`src/rtl/scan_driver.sv`:
```
// Display scan controller: walks five mux slots at a fixed dwell, blanks the
// start of each slot, and drives registered segment/digit outputs.
module scan_driver #(
  parameter int DIV   = 1000,
  parameter int BLANK = 2
) (
  input  logic       clk,
  input  logic       rst,
  input  logic       en,
  input  logic [7:0] data_in,
  output logic [3:0] adress,
  output logic [7:0] seg,
  output logic [4:0] digit,
  output logic       frame_tick
);

  localparam int CW = (DIV > 1) ? $clog2(DIV) : 1;
  localparam logic [CW-1:0] CNT_LAST = CW'(DIV - 1);

  logic [2:0]    slot_reg;
  logic [CW-1:0] cnt_reg;
  logic [7:0]    seg_reg;
  logic [4:0]    digit_reg;
  logic          frame_tick_reg;
  logic [4:0]    slot_onehot;
  logic          show;

  genvar gi;
  generate
    for (gi = 0; gi < 5; gi++) begin : g_onehot
      assign slot_onehot[gi] = (slot_reg == 3'(gi));
    end
  endgenerate

  // Slot 0 maps to the mux default input, so the select is the upper four bits.
  assign adress = slot_onehot[4:1];

  generate
    if (BLANK == 0) begin : g_noblank
      assign show = 1'b1;
    end else begin : g_blank
      assign show = (cnt_reg >= CW'(BLANK));
    end
  endgenerate

  always_ff @(posedge clk) begin
    if (rst) begin
      slot_reg       <= 3'd0;
      cnt_reg        <= '0;
      seg_reg        <= 8'h00;
      digit_reg      <= 5'b00000;
      frame_tick_reg <= 1'b0;
    end else begin
      frame_tick_reg <= en && (slot_reg == 3'd4) && (cnt_reg == CNT_LAST);
      if (en) begin
        if (cnt_reg == CNT_LAST) begin
          cnt_reg  <= '0;
          slot_reg <= (slot_reg == 3'd4) ? 3'd0 : slot_reg + 3'd1;
        end else begin
          cnt_reg <= cnt_reg + CW'(1);
        end
      end
      // Outputs lag the (slot, cnt) state by one edge.
      if (en && show) begin
        seg_reg   <= data_in;
        digit_reg <= slot_onehot;
      end else begin
        seg_reg   <= 8'h00;
        digit_reg <= 5'b00000;
      end
    end
  end

  assign seg        = seg_reg;
  assign digit      = digit_reg;
  assign frame_tick = frame_tick_reg;

endmodule

```
`config.mk`:
```
export PLATFORM = asap7
export DESIGN_NAME = scan_driver
export DESIGN_NICKNAME = d
export VERILOG_FILES = /design/src/rtl/scan_driver.sv
export SDC_FILE = /design/constraint.sdc
export NUM_CORES = 1
export LEC_CHECK = 0
export BUFFER_PORTS_ARGS = -buffer_cell BUFx4_ASAP7_75t_R
export CAP_MARGIN = 20
export CORE_MARGIN = 1
export CORE_UTILIZATION = 43
export CORNER = BC
export CTS_CLUSTER_DIAMETER = 40
export CTS_CLUSTER_SIZE = 8
export DETAILED_ROUTE_END_ITERATION = 12
export PLACE_DENSITY = 0.71
export REMOVE_ABC_BUFFERS = 1
export SYNTH_ARGS = -nofsm -noshare
export SYNTH_HDL_FRONTEND = slang
export SYNTH_SLANG_ARGS = --single-unit
```
`constraint.sdc`:
```
# times in ps, capacitances in fF
create_clock -name clk -period 190 [get_ports clk]
set_input_delay 9.5 -clock clk [delete_from_list [all_inputs] [get_ports clk]]
set_output_delay 9.5 -clock clk [all_outputs]
set_load 5 [all_outputs]
```
==> flow_summary.rst, run 1 <==
.. list-table::
   :header-rows: 1

   * - Metric
     - Value
   * - Status
     - completed
   * - Ratio of routed vias to standard cells
     - 5.46
   * - Type of the worst setup path
     - reg2out
   * - First-pass GRT wire length
     - 504 um
   * - Core box area
     - 38.9 um^2
   * - Warning count from the yosys run
     - 1
   * - Ratio of final minimum period to clock period
     - 95.0%
   * - Number of nets in the layout
     - 191
   * - Clock slew at reported path FFs
     - 35 ps
   * - Yosys top cell by area
     - DFFHQNx1_ASAP7_75t_R
   * - Initial DRC Count
     - 25
   * - Max FFs per register
     - 10
   * - Cell types occupying the most area after synthesis
     - DFFHQNx1_ASAP7_75t_R (46%), AND2x2_ASAP7_75t_R (7.1%), INVx1_ASAP7_75t_R (5.8%)
   * - Maximum count of clock buffers along a single path
     - 2
   * - Worst-path fanout max
     - 9
   * - Routed wire per std cell
     - 1.27 um
   * - Clock buffer count from CTS
     - 3
   * - DP Wirelength
     - 227 um
   * - Crit start category
     - flip-flop
   * - Worst-Skew Late Latency
     - 39 ps
   * - TritonCTS clock tree
     - built
   * - Die Y-Extent
     - 8.33 um
   * - Number of inserted filler cells in the final layout
     - 211
   * - Top-level I/O count
     - 29
   * - Via count
     - 1229
   * - Global-route total usage across every layer
     - 5.65%
   * - Count of placed standard cells including taps
     - 203
   * - Worst min-delay path class
     - in2reg
   * - Fin crit period
     - 180 ps
   * - Final non-filler cell total
     - 225
   * - Crit Reg-Reg Startpoint
     - cnt_reg[4]
   * - Max-Slew Margin vs Limit
     - 79.2%
   * - Number of post-CTS setup repair buffers
     - 0
   * - Sequential standard cell area
     - 7.87 um^2
   * - Internal power
     - 0.267 mW
   * - Startpoint of the worst hold path
     - en
   * - Overflow after GRT
     - 0
   * - CTS H-Tree Depth
     - 1
   * - Netlist Area Pre-Place
     - 17.2 um^2
   * - Unique cell type count in the Yosys netlist
     - 24
   * - Sort of element at the end of the critical path
     - output pin
   * - Maximum clock rate
     - 5540 MHz
   * - Clock network fraction of total power
     - 27.8%
   * - Fraction of layout cells with a size suffix above 1
     - 45.3%
   * - Total clock sinks
     - 27
   * - Sw Share
     - 24.9%
   * - Multi-input combinational cell area
     - 7.52 um^2
   * - Count of inserted antenna diode cells
     - 0
   * - Part of the total power dissipated in combinational logic
     - 10.1%
   * - WP data arrival
     - 171 ps
   * - Slew Viols, Final
     - 0
   * - Seq pwr share
     - 62.1%
   * - P_sw
     - 0.0886 mW
   * - Number of buffers added on ports
     - 28
   * - Root Buffer Master
     - BUFx2_ASAP7_75t_R
   * - Maximum ir drop on the vdd rail
     - 4.52 mV
   * - Portion of the post-synthesis area used by sequential elements
     - 45.6%
   * - Actual transition at the worst max-transition pin
     - 66.5 ps
   * - Vias in the first global route
     - 1227
   * - Post-synthesis instance total
     - 135
   * - Num rows
     - 23
   * - Initial standard-cell utilization of the core
     - 44.3%
   * - Final count of negative-setup-slack endpoints
     - 0
   * - Standby leakage power
     - 14.5 nW
   * - Final Hold Vio Count
     - 0
   * - DRC errors left
     - 0
   * - Final RePlAce weighted congestion
     - 0.488
   * - Unrepaired setup endpoints after global routing
     - no
   * - Area growth from synthesis to final layout
     - 31.5%
   * - Detailed-routing iteration count for the pre-antenna-repair pass
     - 3
   * - Die ar.
     - 69.4 um^2
   * - Worst setup path startpoint
     - slot_reg[0]
   * - WP data required
     - 181 ps
   * - WL M2
     - 104 um
   * - Wire length on M3
     - 134 um
   * - Post-Syn Area per Cell
     - 0.128 um^2
   * - Sum of negative setup slack
     - 0 ps
   * - Flip-flop and latch count after synthesis
     - 27
   * - Horiz. Die Dim
     - 8.33 um
   * - Clock skew
     - 4.49 ps
   * - Max-cap violations
     - 0
   * - Detail Route M4 WL
     - 29 um
   * - Final antenna-violating net count
     - 0
   * - Pin count of the biggest net entering global routing
     - 18
   * - Overall routed net length
     - 286 um
   * - Area share of the largest cell type after synthesis
     - 45.6%
   * - Power Density
     - 15700 nW/um^2
==> synthesized netlist by cell type (all sizes together) <==
cell,number
OR2,3
NAND3,1
BUF,11
XNOR2,2
DFFHQN,27
XOR2,1
AO21,2
AND3,12
OR3,4
NOR3,1
NOR2,3
OR4,4
AOI21,2
OAI21,6
OR5,6
OA21,1
OA211,2
INV,23
AND4,7
AND2,14
NAND2,3
==> power by group through the flow <==
stage	clock network (mW)	logic (mW)	registers, mW
6_report	0.0990	0.0358	0.221
5_1_grt	0.106	0.0372	0.221
4_1_cts	0.102	0.0360	0.221
3_5_place_dp	0	0.0278	0.229
3_3_place_gp	0	0.0276	0.229
2_1_floorplan	0	0.0140	0.229
==> worst max-delay path, cell delays in order, from the launching register on <==
cell and delay, ps:
DFFHQNx1_ASAP7_75t_R 59, INVx1_ASAP7_75t_R 27, AND3x1_ASAP7_75t_R 23, BUFx4_ASAP7_75t_R 22
==> per-layer routing <==
metal | part of all wire, % | up-vias | track usage [%]
M5 | 5.9 | 0 | 3.11
M2 | 36 | 609 | 11.9
M1 | - | 531 | -
M6 | 0 | 0 | 0
M4 | 10 | 22 | 2.06
M7 | 0 | - | 0
M3 | 47 | 67 | 10.8
==> cell type report <==
type / instances / share of cell area, %
tap: 46 / 5.91
sequential: 27 / 34.7
inverter: 23 / 4.43
timing repair buffer: 51 / 20.3
multi-input combinational: 74 / 33.2
clock inverter: 1 / 0.514
clock buffer: 3 / 0.964
==> logic make-up (layout without fill, tap and decap cells) <==
| logic type | after synthesis | count (layout) | synth area share (%) |
|---|---|---|---|
| xor+xnor | 3 | 3 | 2.79 |
| flops | 27 | 27 | 45.6 |
| compound gates | 13 | 13 | 8.37 |
| simple gates | 58 | 58 | 32.5 |
| buf+inv | 34 | 78 | 10.7 |
==> layout by cell type, fill, tap and decap left out, drive strengths merged <==
| master | netlist | layout |
|---|---|---|
| BUF | 11 | 54 |
| DFFHQN | 27 | 27 |
| INV | 23 | 24 |
| AND2 | 14 | 14 |
| AND3 | 12 | 12 |
| AND4 | 7 | 7 |
| OR5 | 6 | 6 |
| OAI21 | 6 | 6 |
| OR3 | 4 | 4 |
| OR4 | 4 | 4 |
| OR2 | 3 | 3 |
| NOR2 | 3 | 3 |
| NAND2 | 3 | 3 |
| XNOR2 | 2 | 2 |
| AOI21 | 2 | 2 |
| AO21 | 2 | 2 |
| OA211 | 2 | 2 |
| OA21 | 1 | 1 |
| XOR2 | 1 | 1 |
| NOR3 | 1 | 1 |
| NAND3 | 1 | 1 |
==> per-stage QoR <==
| stage | total power, mW | setup slack, ps | area (um^2) | hold slack (ps) | util (%) |
|---|---|---|---|---|---|
| floorplan | 0.243 | 15.2 | 16.4 | 4.23 | - |
| global placement | 0.257 | 21.7 | 21.0 | 26.4 | 54.1 |
| detailed placement | 0.257 | 21.3 | 21.0 | 26.5 | 54.1 |
| CTS | 0.359 | 8.16 | 22.7 | 2.41 | 58.3 |
| global route | 0.365 | 1.76 | 22.7 | 1.32 | 58.3 |
| finish | 0.356 | 9.50 | 22.7 | 2.88 | 58.3 |
==> final timing paths <==
kind	cells after the start	to	slack [ps]
hold reg to reg	1	digit[1]	49
setup / recovery	3	adress[2]	10
setup reg to reg	4	slot_reg[2]	16
hold / removal	3	cnt_reg[0]	3
==> repair_timing <==
action | 4_1_cts | 5_1_grt
endpoints found under the hold margin | 11 | 0
resized for setup | 0 | 0
hold buffers | 18 | 0
Note: power is estimated with default switching activity, not from simulation.
==> inputs of run 2 (changes only) <==
--- a/config.mk
+++ b/config.mk
@@ -6,13 +6,14 @@
 export NUM_CORES = 1
 export LEC_CHECK = 0
+export ABC_AREA = 1
 export BUFFER_PORTS_ARGS = -buffer_cell BUFx4_ASAP7_75t_R
 export CAP_MARGIN = 20
 export CORE_MARGIN = 1
-export CORE_UTILIZATION = 43
+export CORE_UTILIZATION = 40
 export CORNER = BC
 export CTS_CLUSTER_DIAMETER = 40
 export CTS_CLUSTER_SIZE = 8
 export DETAILED_ROUTE_END_ITERATION = 12
-export PLACE_DENSITY = 0.71
+export PLACE_DENSITY = 0.66
 export REMOVE_ABC_BUFFERS = 1
 export SYNTH_ARGS = -nofsm -noshare
==> constraint.sdc (replaced) <==
# times in ps, capacitances in fF
create_clock -name clk -period 190 [get_ports clk]
set_input_delay 38 -clock clk [delete_from_list [all_inputs] [get_ports clk]]
set_output_delay 38 -clock clk [all_outputs]
set_load 5 [all_outputs]
==> flow_summary.rst, run 2 <==
.. list-table::
   :header-rows: 1

   * - Metric
     - Value
   * - Worst-case reg-to-reg path depth
     - 6
   * - Clock buffer count from CTS
     - 3
   * - Maximum ir drop on the vdd rail
     - 2.92 mV
   * - Proportion of register bits with asynchronous set or reset after synthesis
     - 0%
   * - Top-level I/O count
     - 29
   * - Share of synthesized cell area in and, or, nand and nor gates
     - 38.5%
   * - Pin count of the biggest net entering global routing
     - 15
   * - Post-CTS Hold Fix Bufs
     - 0
   * - Sw Share
     - 24.2%
   * - Initial standard-cell utilization of the core
     - 42.0%
   * - Xor/xnor cell area share of the yosys netlist
     - 2.26%
   * - Unique cell type count in the Yosys netlist
     - 24
   * - Warning count from the yosys run
     - 1
   * - Netlist Area Pre-Place
     - 21.3 um^2
   * - Part of the total power dissipated in combinational logic
     - 9.4%
   * - WL M2
     - 136 um
   * - First-pass GRT wire length
     - 514 um
   * - Number of inserted filler cells in the final layout
     - 281
   * - Core box area
     - 50.8 um^2
   * - Max-cap violations
     - 0
   * - Clock skew
     - 3.48 ps
   * - Crit start category
     - flip-flop
   * - Final count of negative-setup-slack endpoints
     - 0
   * - Most used flip-flop cell after synthesis
     - DFFHQNx1_ASAP7_75t_R
   * - Cell types occupying the most area after synthesis
     - DFFHQNx1_ASAP7_75t_R (37%), NOR2x2_ASAP7_75t_R (9.6%), NOR2x1_ASAP7_75t_R (8.2%)
   * - Complex-gate fraction of the synthesized area
     - 8.34%
   * - Via count
     - 1227
   * - Ratio of routed vias to standard cells
     - 4.93
   * - Final RePlAce weighted congestion
     - 0.487
   * - Final Hold Vio Count
     - 0
   * - Seq pwr share
     - 64.3%
   * - Portion of the post-synthesis area used by sequential elements
     - 36.9%
   * - WP data arrival
     - 148 ps
   * - Status
     - completed
   * - Detailed-routing iteration count for the pre-antenna-repair pass
     - 4
   * - Detail Route M4 WL
     - 23 um
   * - Ratio of final minimum period to clock period
     - 97.9%
   * - Wire length on M3
     - 135 um
   * - Overflow after GRT
     - 0
   * - Share of synthesized cell area in full adder, half adder and majority cells
     - 0%
   * - Worst-path fanout max
     - 5
   * - Yosys top cell by area
     - DFFHQNx1_ASAP7_75t_R
   * - TritonCTS clock tree
     - built
   * - P_sw
     - 0.0826 mW
   * - Worst-Skew Late Latency
     - 37 ps
   * - Startpoint of the worst hold path
     - rst
   * - Final antenna-violating net count
     - 0
   * - CTS H-Tree Depth
     - 1
   * - Number of nets in the layout
     - 209
   * - Maximum clock rate
     - 5380 MHz
   * - Synth cell count leaders
     - INVx1_ASAP7_75t_R (38), DFFHQNx1_ASAP7_75t_R (27), NOR2x1_ASAP7_75t_R (20)
   * - Total clock sinks
     - 27
   * - Placed Instance Area
     - 24.8 um^2
   * - Fraction of layout cells with a size suffix above 1
     - 37.1%
   * - Cell area after layout
     - 25.6 um^2
   * - Most frequent cell after synthesis
     - INVx1_ASAP7_75t_R
   * - Routed wire per std cell
     - 1.20 um
   * - Unrepaired setup endpoints after global routing
     - yes
   * - Global-route total usage across every layer
     - 4.47%
   * - Post-Syn Area per Cell
     - 0.126 um^2
   * - Type of the worst setup path
     - reg2out
   * - Hold Path Cell Cnt
     - 2
   * - Initial DRC Count
     - 16
   * - Clock slew at reported path FFs
     - 31 ps
   * - Most frequent cells in the layout
     - INVx1_ASAP7_75t_R (36), BUFx4_ASAP7_75t_R (26), DFFHQNx1_ASAP7_75t_R (25)
   * - Area growth from synthesis to final layout
     - 20.2%
   * - Vias in the first global route
     - 1190
   * - Largest family of logic cells by synthesized area
     - simple AND/OR/NAND/NOR gates
   * - Power Density
     - 13300 nW/um^2
   * - Root Buffer Master
     - BUFx2_ASAP7_75t_R
   * - Flip-flop and latch count after synthesis
     - 27
   * - DP Wirelength
     - 250 um
   * - Standby leakage power
     - 15.6 nW
   * - Setup ws final
     - 4.05 ps
   * - Maximum count of clock buffers along a single path
     - 2
   * - Post-synthesis instance total
     - 169
   * - Worst min-delay path class
     - in2reg
   * - Sort of element at the end of the critical path
     - output pin
   * - Area share of the largest cell type after synthesis
     - 36.9%
   * - Horiz. Die Dim
     - 9.30 um
   * - WP data required
     - 152 ps
   * - Actual transition at the worst max-transition pin
     - 62.7 ps
   * - Slew Viols, Final
     - 0
   * - Internal power
     - 0.258 mW
   * - Max-Slew Margin vs Limit
     - 80.4%
   * - Number of buffers added on ports
     - 28
   * - Worst setup path startpoint
     - slot_reg[1]
   * - DRC errors left
     - 0
   * - Overall routed net length
     - 300 um
   * - Fin crit period
     - 186 ps
   * - Worst slack at placement
     - 29.0 ps
   * - Leading cell type in the layout, fill and taps excluded
     - INVx1_ASAP7_75t_R
   * - Clock network fraction of total power
     - 26.4%
   * - Crit Reg-Reg Startpoint
     - cnt_reg[5]
   * - Die ar.
     - 86.5 um^2
   * - Num rows
     - 26
   * - Count of inserted antenna diode cells
     - 0
   * - Max FFs per register
     - 10
   * - Die Y-Extent
     - 9.30 um
[run 2: metal layers]
metal	GRT usage (%)	share of wire, %
M5	1.27	1.7
M7	0	0
M2	10.7	45
M4	1.41	7.7
M6	0	0
M3	8.32	45
[run 2: final timing paths]
check,to,slack [ps]
setup / recovery,adress[2],4
setup reg to reg,cnt_reg[7],27
hold reg to reg,cnt_reg[1],53
hold / removal,slot_reg[0],15
[run 2: stage by stage]
step	cells	hold slack (ps)	TNS (ps)	power, mW	util, %
after floorplan	159	32.7	0	0.245	-
after global placement	240	51.0	0	0.259	48.7
after detailed placement	240	51.5	0	0.260	48.7
after CTS	246	14.4	0	0.345	49.9
after global routing	249	13.5	-2.45	0.351	50.5
final	249	14.8	0	0.341	50.5
[run 2: power groups by stage]
| stage | Combinational [mW] | Clock, mW | Sequential, mW |
|---|---|---|---|
| global route | 0.0333 | 0.0982 | 0.219 |
| CTS | 0.0323 | 0.0935 | 0.219 |
| finish | 0.0320 | 0.0899 | 0.219 |
| global placement | 0.0320 | 0 | 0.227 |
| floorplan | 0.0175 | 0 | 0.227 |
| detailed placement | 0.0322 | 0 | 0.228 |
[run 2: what timing repair did]
action	in CTS	in global routing
setup endpoints to repair	4	4
pin swaps	2	1
setup buffers	2	3
resized for setup	6	1
[run 2: critical path: stages (launching register included)]
cell and delay [ps]:
DFFHQNx2_ASAP7_75t_R 54, NOR2x1_ASAP7_75t_R 17, NAND2x2_ASAP7_75t_R 12, INVx1_ASAP7_75t_R 6, BUFx4_ASAP7_75t_R 21
[run 2: cell type report]
cell class	count	area (um^2)	share of cell area, %
clock buffer	4	0.292	1.14
tap	52	1.52	5.92
sequential	27	7.90	30.8
inverter	41	1.92	7.51
multi-input combinational	91	10.5	41.1
timing repair buffer	34	3.47	13.5
[run 2: kinds of logic (layout without fill, tap and decap cells)]
logic type | count (synthesis) | count (layout)
AOI/OAI and AO/OA | 15 | 15
xor gates and xnor gates | 3 | 3
buffers and inverters | 51 | 79
DFF | 27 | 27
and+or+nand+nor | 73 | 73
==> inputs of run 3 (changes only) <==
PLACE_DENSITY = 0.68   (was 0.66)
==> flow_summary.rst, run 3 (synthesis gave the netlist of run 2 again) <==
.. list-table::
   :header-rows: 1

   * - Metric
     - Value
   * - Fin crit period
     - 185 ps
   * - Crit Reg-Reg Startpoint
     - cnt_reg[5]
   * - Maximum clock rate
     - 5420 MHz
   * - Via count
     - 1210
   * - Post-CTS Hold Fix Bufs
     - 0
   * - First-pass GRT wire length
     - 499 um
   * - Hold Path Cell Cnt
     - 2
   * - Count of inserted antenna diode cells
     - 0
   * - Number of buffers added on ports
     - 28
   * - Pin count of the biggest net entering global routing
     - 15
   * - Crit path buf inv count
     - 2
   * - Total clock sinks
     - 27
   * - Maximum ir drop on the vdd rail
     - 3.46 mV
   * - Unrepaired setup endpoints after global routing
     - yes
   * - Clock buffer count from CTS
     - 3
   * - Largest incremental delay on the critical path
     - 53 ps
   * - Worst min-delay path class
     - in2reg
   * - Horiz. Die Dim
     - 9.30 um
   * - Leading cell type in the layout, fill and taps excluded
     - INVx1_ASAP7_75t_R
   * - Root Buffer Master
     - BUFx2_ASAP7_75t_R
   * - Startpoint of the worst hold path
     - rst
   * - Setup slack of the worst register-to-register path
     - 27 ps
   * - Crit start category
     - flip-flop
   * - Worst-case reg-to-reg path depth
     - 6
   * - Core box area
     - 50.8 um^2
   * - Final antenna-violating net count
     - 0
   * - Detailed-routing iteration count for the pre-antenna-repair pass
     - 2
   * - Number of nets in the layout
     - 210
   * - Type of the worst setup path
     - reg2out
   * - Ratio of final minimum period to clock period
     - 97.1%
   * - DRC errors left
     - 0
   * - CP max-delay cell
     - DFFHQNx2_ASAP7_75t_R
   * - Initial standard-cell utilization of the core
     - 42.0%
   * - Actual transition at the worst max-transition pin
     - 62.3 ps
   * - Ratio of routed vias to standard cells
     - 4.84
   * - Standby leakage power
     - 15.8 nW
   * - Max FFs per register
     - 10
   * - Maximum count of clock buffers along a single path
     - 2
   * - Max-cap violations
     - 0
   * - DP Wirelength
     - 230 um
   * - WP data required
     - 152 ps
   * - Core utilization of the finished layout
     - 50.7%
   * - Worst-Skew Late Latency
     - 37 ps
   * - Crit path max-delay family
     - flip-flops
   * - Global-route total usage across every layer
     - 4.39%
   * - TritonCTS clock tree
     - built
   * - Slew Viols, Final
     - 0
   * - Worst-path fanout max
     - 4
   * - Power Density
     - 13300 nW/um^2
   * - Sort of element at the end of the critical path
     - output pin
   * - Endpoint, Worst Hold
     - slot_reg[1]
   * - CTS H-Tree Depth
     - 1
   * - Final count of negative-setup-slack endpoints
     - 0
   * - Cell area after layout
     - 25.8 um^2
   * - Placed Instance Area
     - 24.8 um^2
   * - Final non-filler cell total
     - 250
   * - List of cells traversed by the critical path
     - BUFx3, AND3x1, BUFx6f
   * - Routed wire per std cell
     - 1.15 um
   * - Vias in the first global route
     - 1174
   * - Die ar.
     - 86.5 um^2
   * - Area growth from synthesis to final layout
     - 20.8%
   * - Final Hold Vio Count
     - 0
   * - Initial DRC Count
     - 37
   * - Clock slew at reported path FFs
     - 31 ps
   * - Overflow after GRT
     - 0
   * - Top-level I/O count
     - 29
   * - Most frequent cells in the layout
     - INVx1_ASAP7_75t_R (36), BUFx4_ASAP7_75t_R (26), DFFHQNx1_ASAP7_75t_R (24)
   * - Num rows
     - 26
   * - End of the worst register-to-register path
     - cnt_reg[7]
   * - Overall routed net length
     - 287 um
   * - Status
     - completed
   * - Count of placed standard cells including taps
     - 240
   * - Max-Slew Margin vs Limit
     - 80.5%
   * - WP data arrival
     - 147 ps
   * - Fraction of layout cells with a size suffix above 1
     - 37.9%
   * - Overall power of the completed layout
     - 0.342 mW
   * - Final RePlAce weighted congestion
     - 0.481
   * - Die Y-Extent
     - 9.30 um
   * - Clock skew
     - 3.49 ps
==> run 3: changes by cell type in the layout (fill, tap and decap cells not counted), sizes merged <==
cell  change
BUF       +1
==> run 3: through the flow <==
step	worst slack (ps)	hold WS [ps]	setup TNS, ps
global route	-0.721	14.5	-0.812
finish	5.44	16.2	0
global placement	29.3	51.2	0
floorplan	27.2	32.7	0
CTS	-2.80	15.0	-4.62
detailed placement	28.8	51.3	0
==> run 3: power by group <==
| group | internal (mW) | switching [mW] | leakage, nW |
|---|---|---|---|
| Sequential | 0.217 | 0.00245 | 4.58 |
| Combinational | 0.0135 | 0.0186 | 11.1 |
| Clock | 0.0284 | 0.0621 | 0.174 |
| Total | 0.258 | 0.0832 | 15.8 |
==> run 3: per-layer routing <==
layer,vias to the layer above,track usage [%],routed length (um)
M4,9,1.55,28
M1,551,-,-
M2,598,10.7,132
M5,0,1.76,8
M7,-,0,0
M6,0,0,0
M3,52,7.56,118
==> run 3: worst max path at each step <==
stage / cells past startpoint / endpoint / startpoint
final: 3 / adress[1] / slot_reg[0]
after global routing: 3 / adress[3] / slot_reg[1]
after CTS: 3 / adress[1] / slot_reg[1]
after detailed placement: 6 / cnt_reg[6] / cnt_reg[5]
after global placement: 6 / cnt_reg[6] / cnt_reg[2]
after floorplan: 3 / digit[0] / cnt_reg[4]
==> run 3: worst register-to-register path, stage by stage, from the launching register on <==
cell and delay (ps):
DFFHQNx1_ASAP7_75t_R 62, NOR2x2_ASAP7_75t_R 18, NAND2x2_ASAP7_75t_R 14, NOR2x2_ASAP7_75t_R 13
NAND2x2_ASAP7_75t_R 14, OAI21x1_ASAP7_75t_R 21, NOR3x1_ASAP7_75t_R 12
==> run 3: layout make-up <==
cell class / count / area [um^2]
clock buffers: 4 / 0.292
well taps: 52 / 1.52
flip-flops and latches: 27 / 7.92
multi-input cells: 91 / 10.5
inverters: 41 / 1.92
fillers: 255 / 25.0
repair buffers: 35 / 3.59
==> run 3: what timing repair did <==
action	in CTS	in global routing
hold endpoints to repair	0	0
setup buffers	2	4
pin swaps	0	1
gates cloned	0	0
gates resized for setup	4	5
setup endpoints to repair	4	3
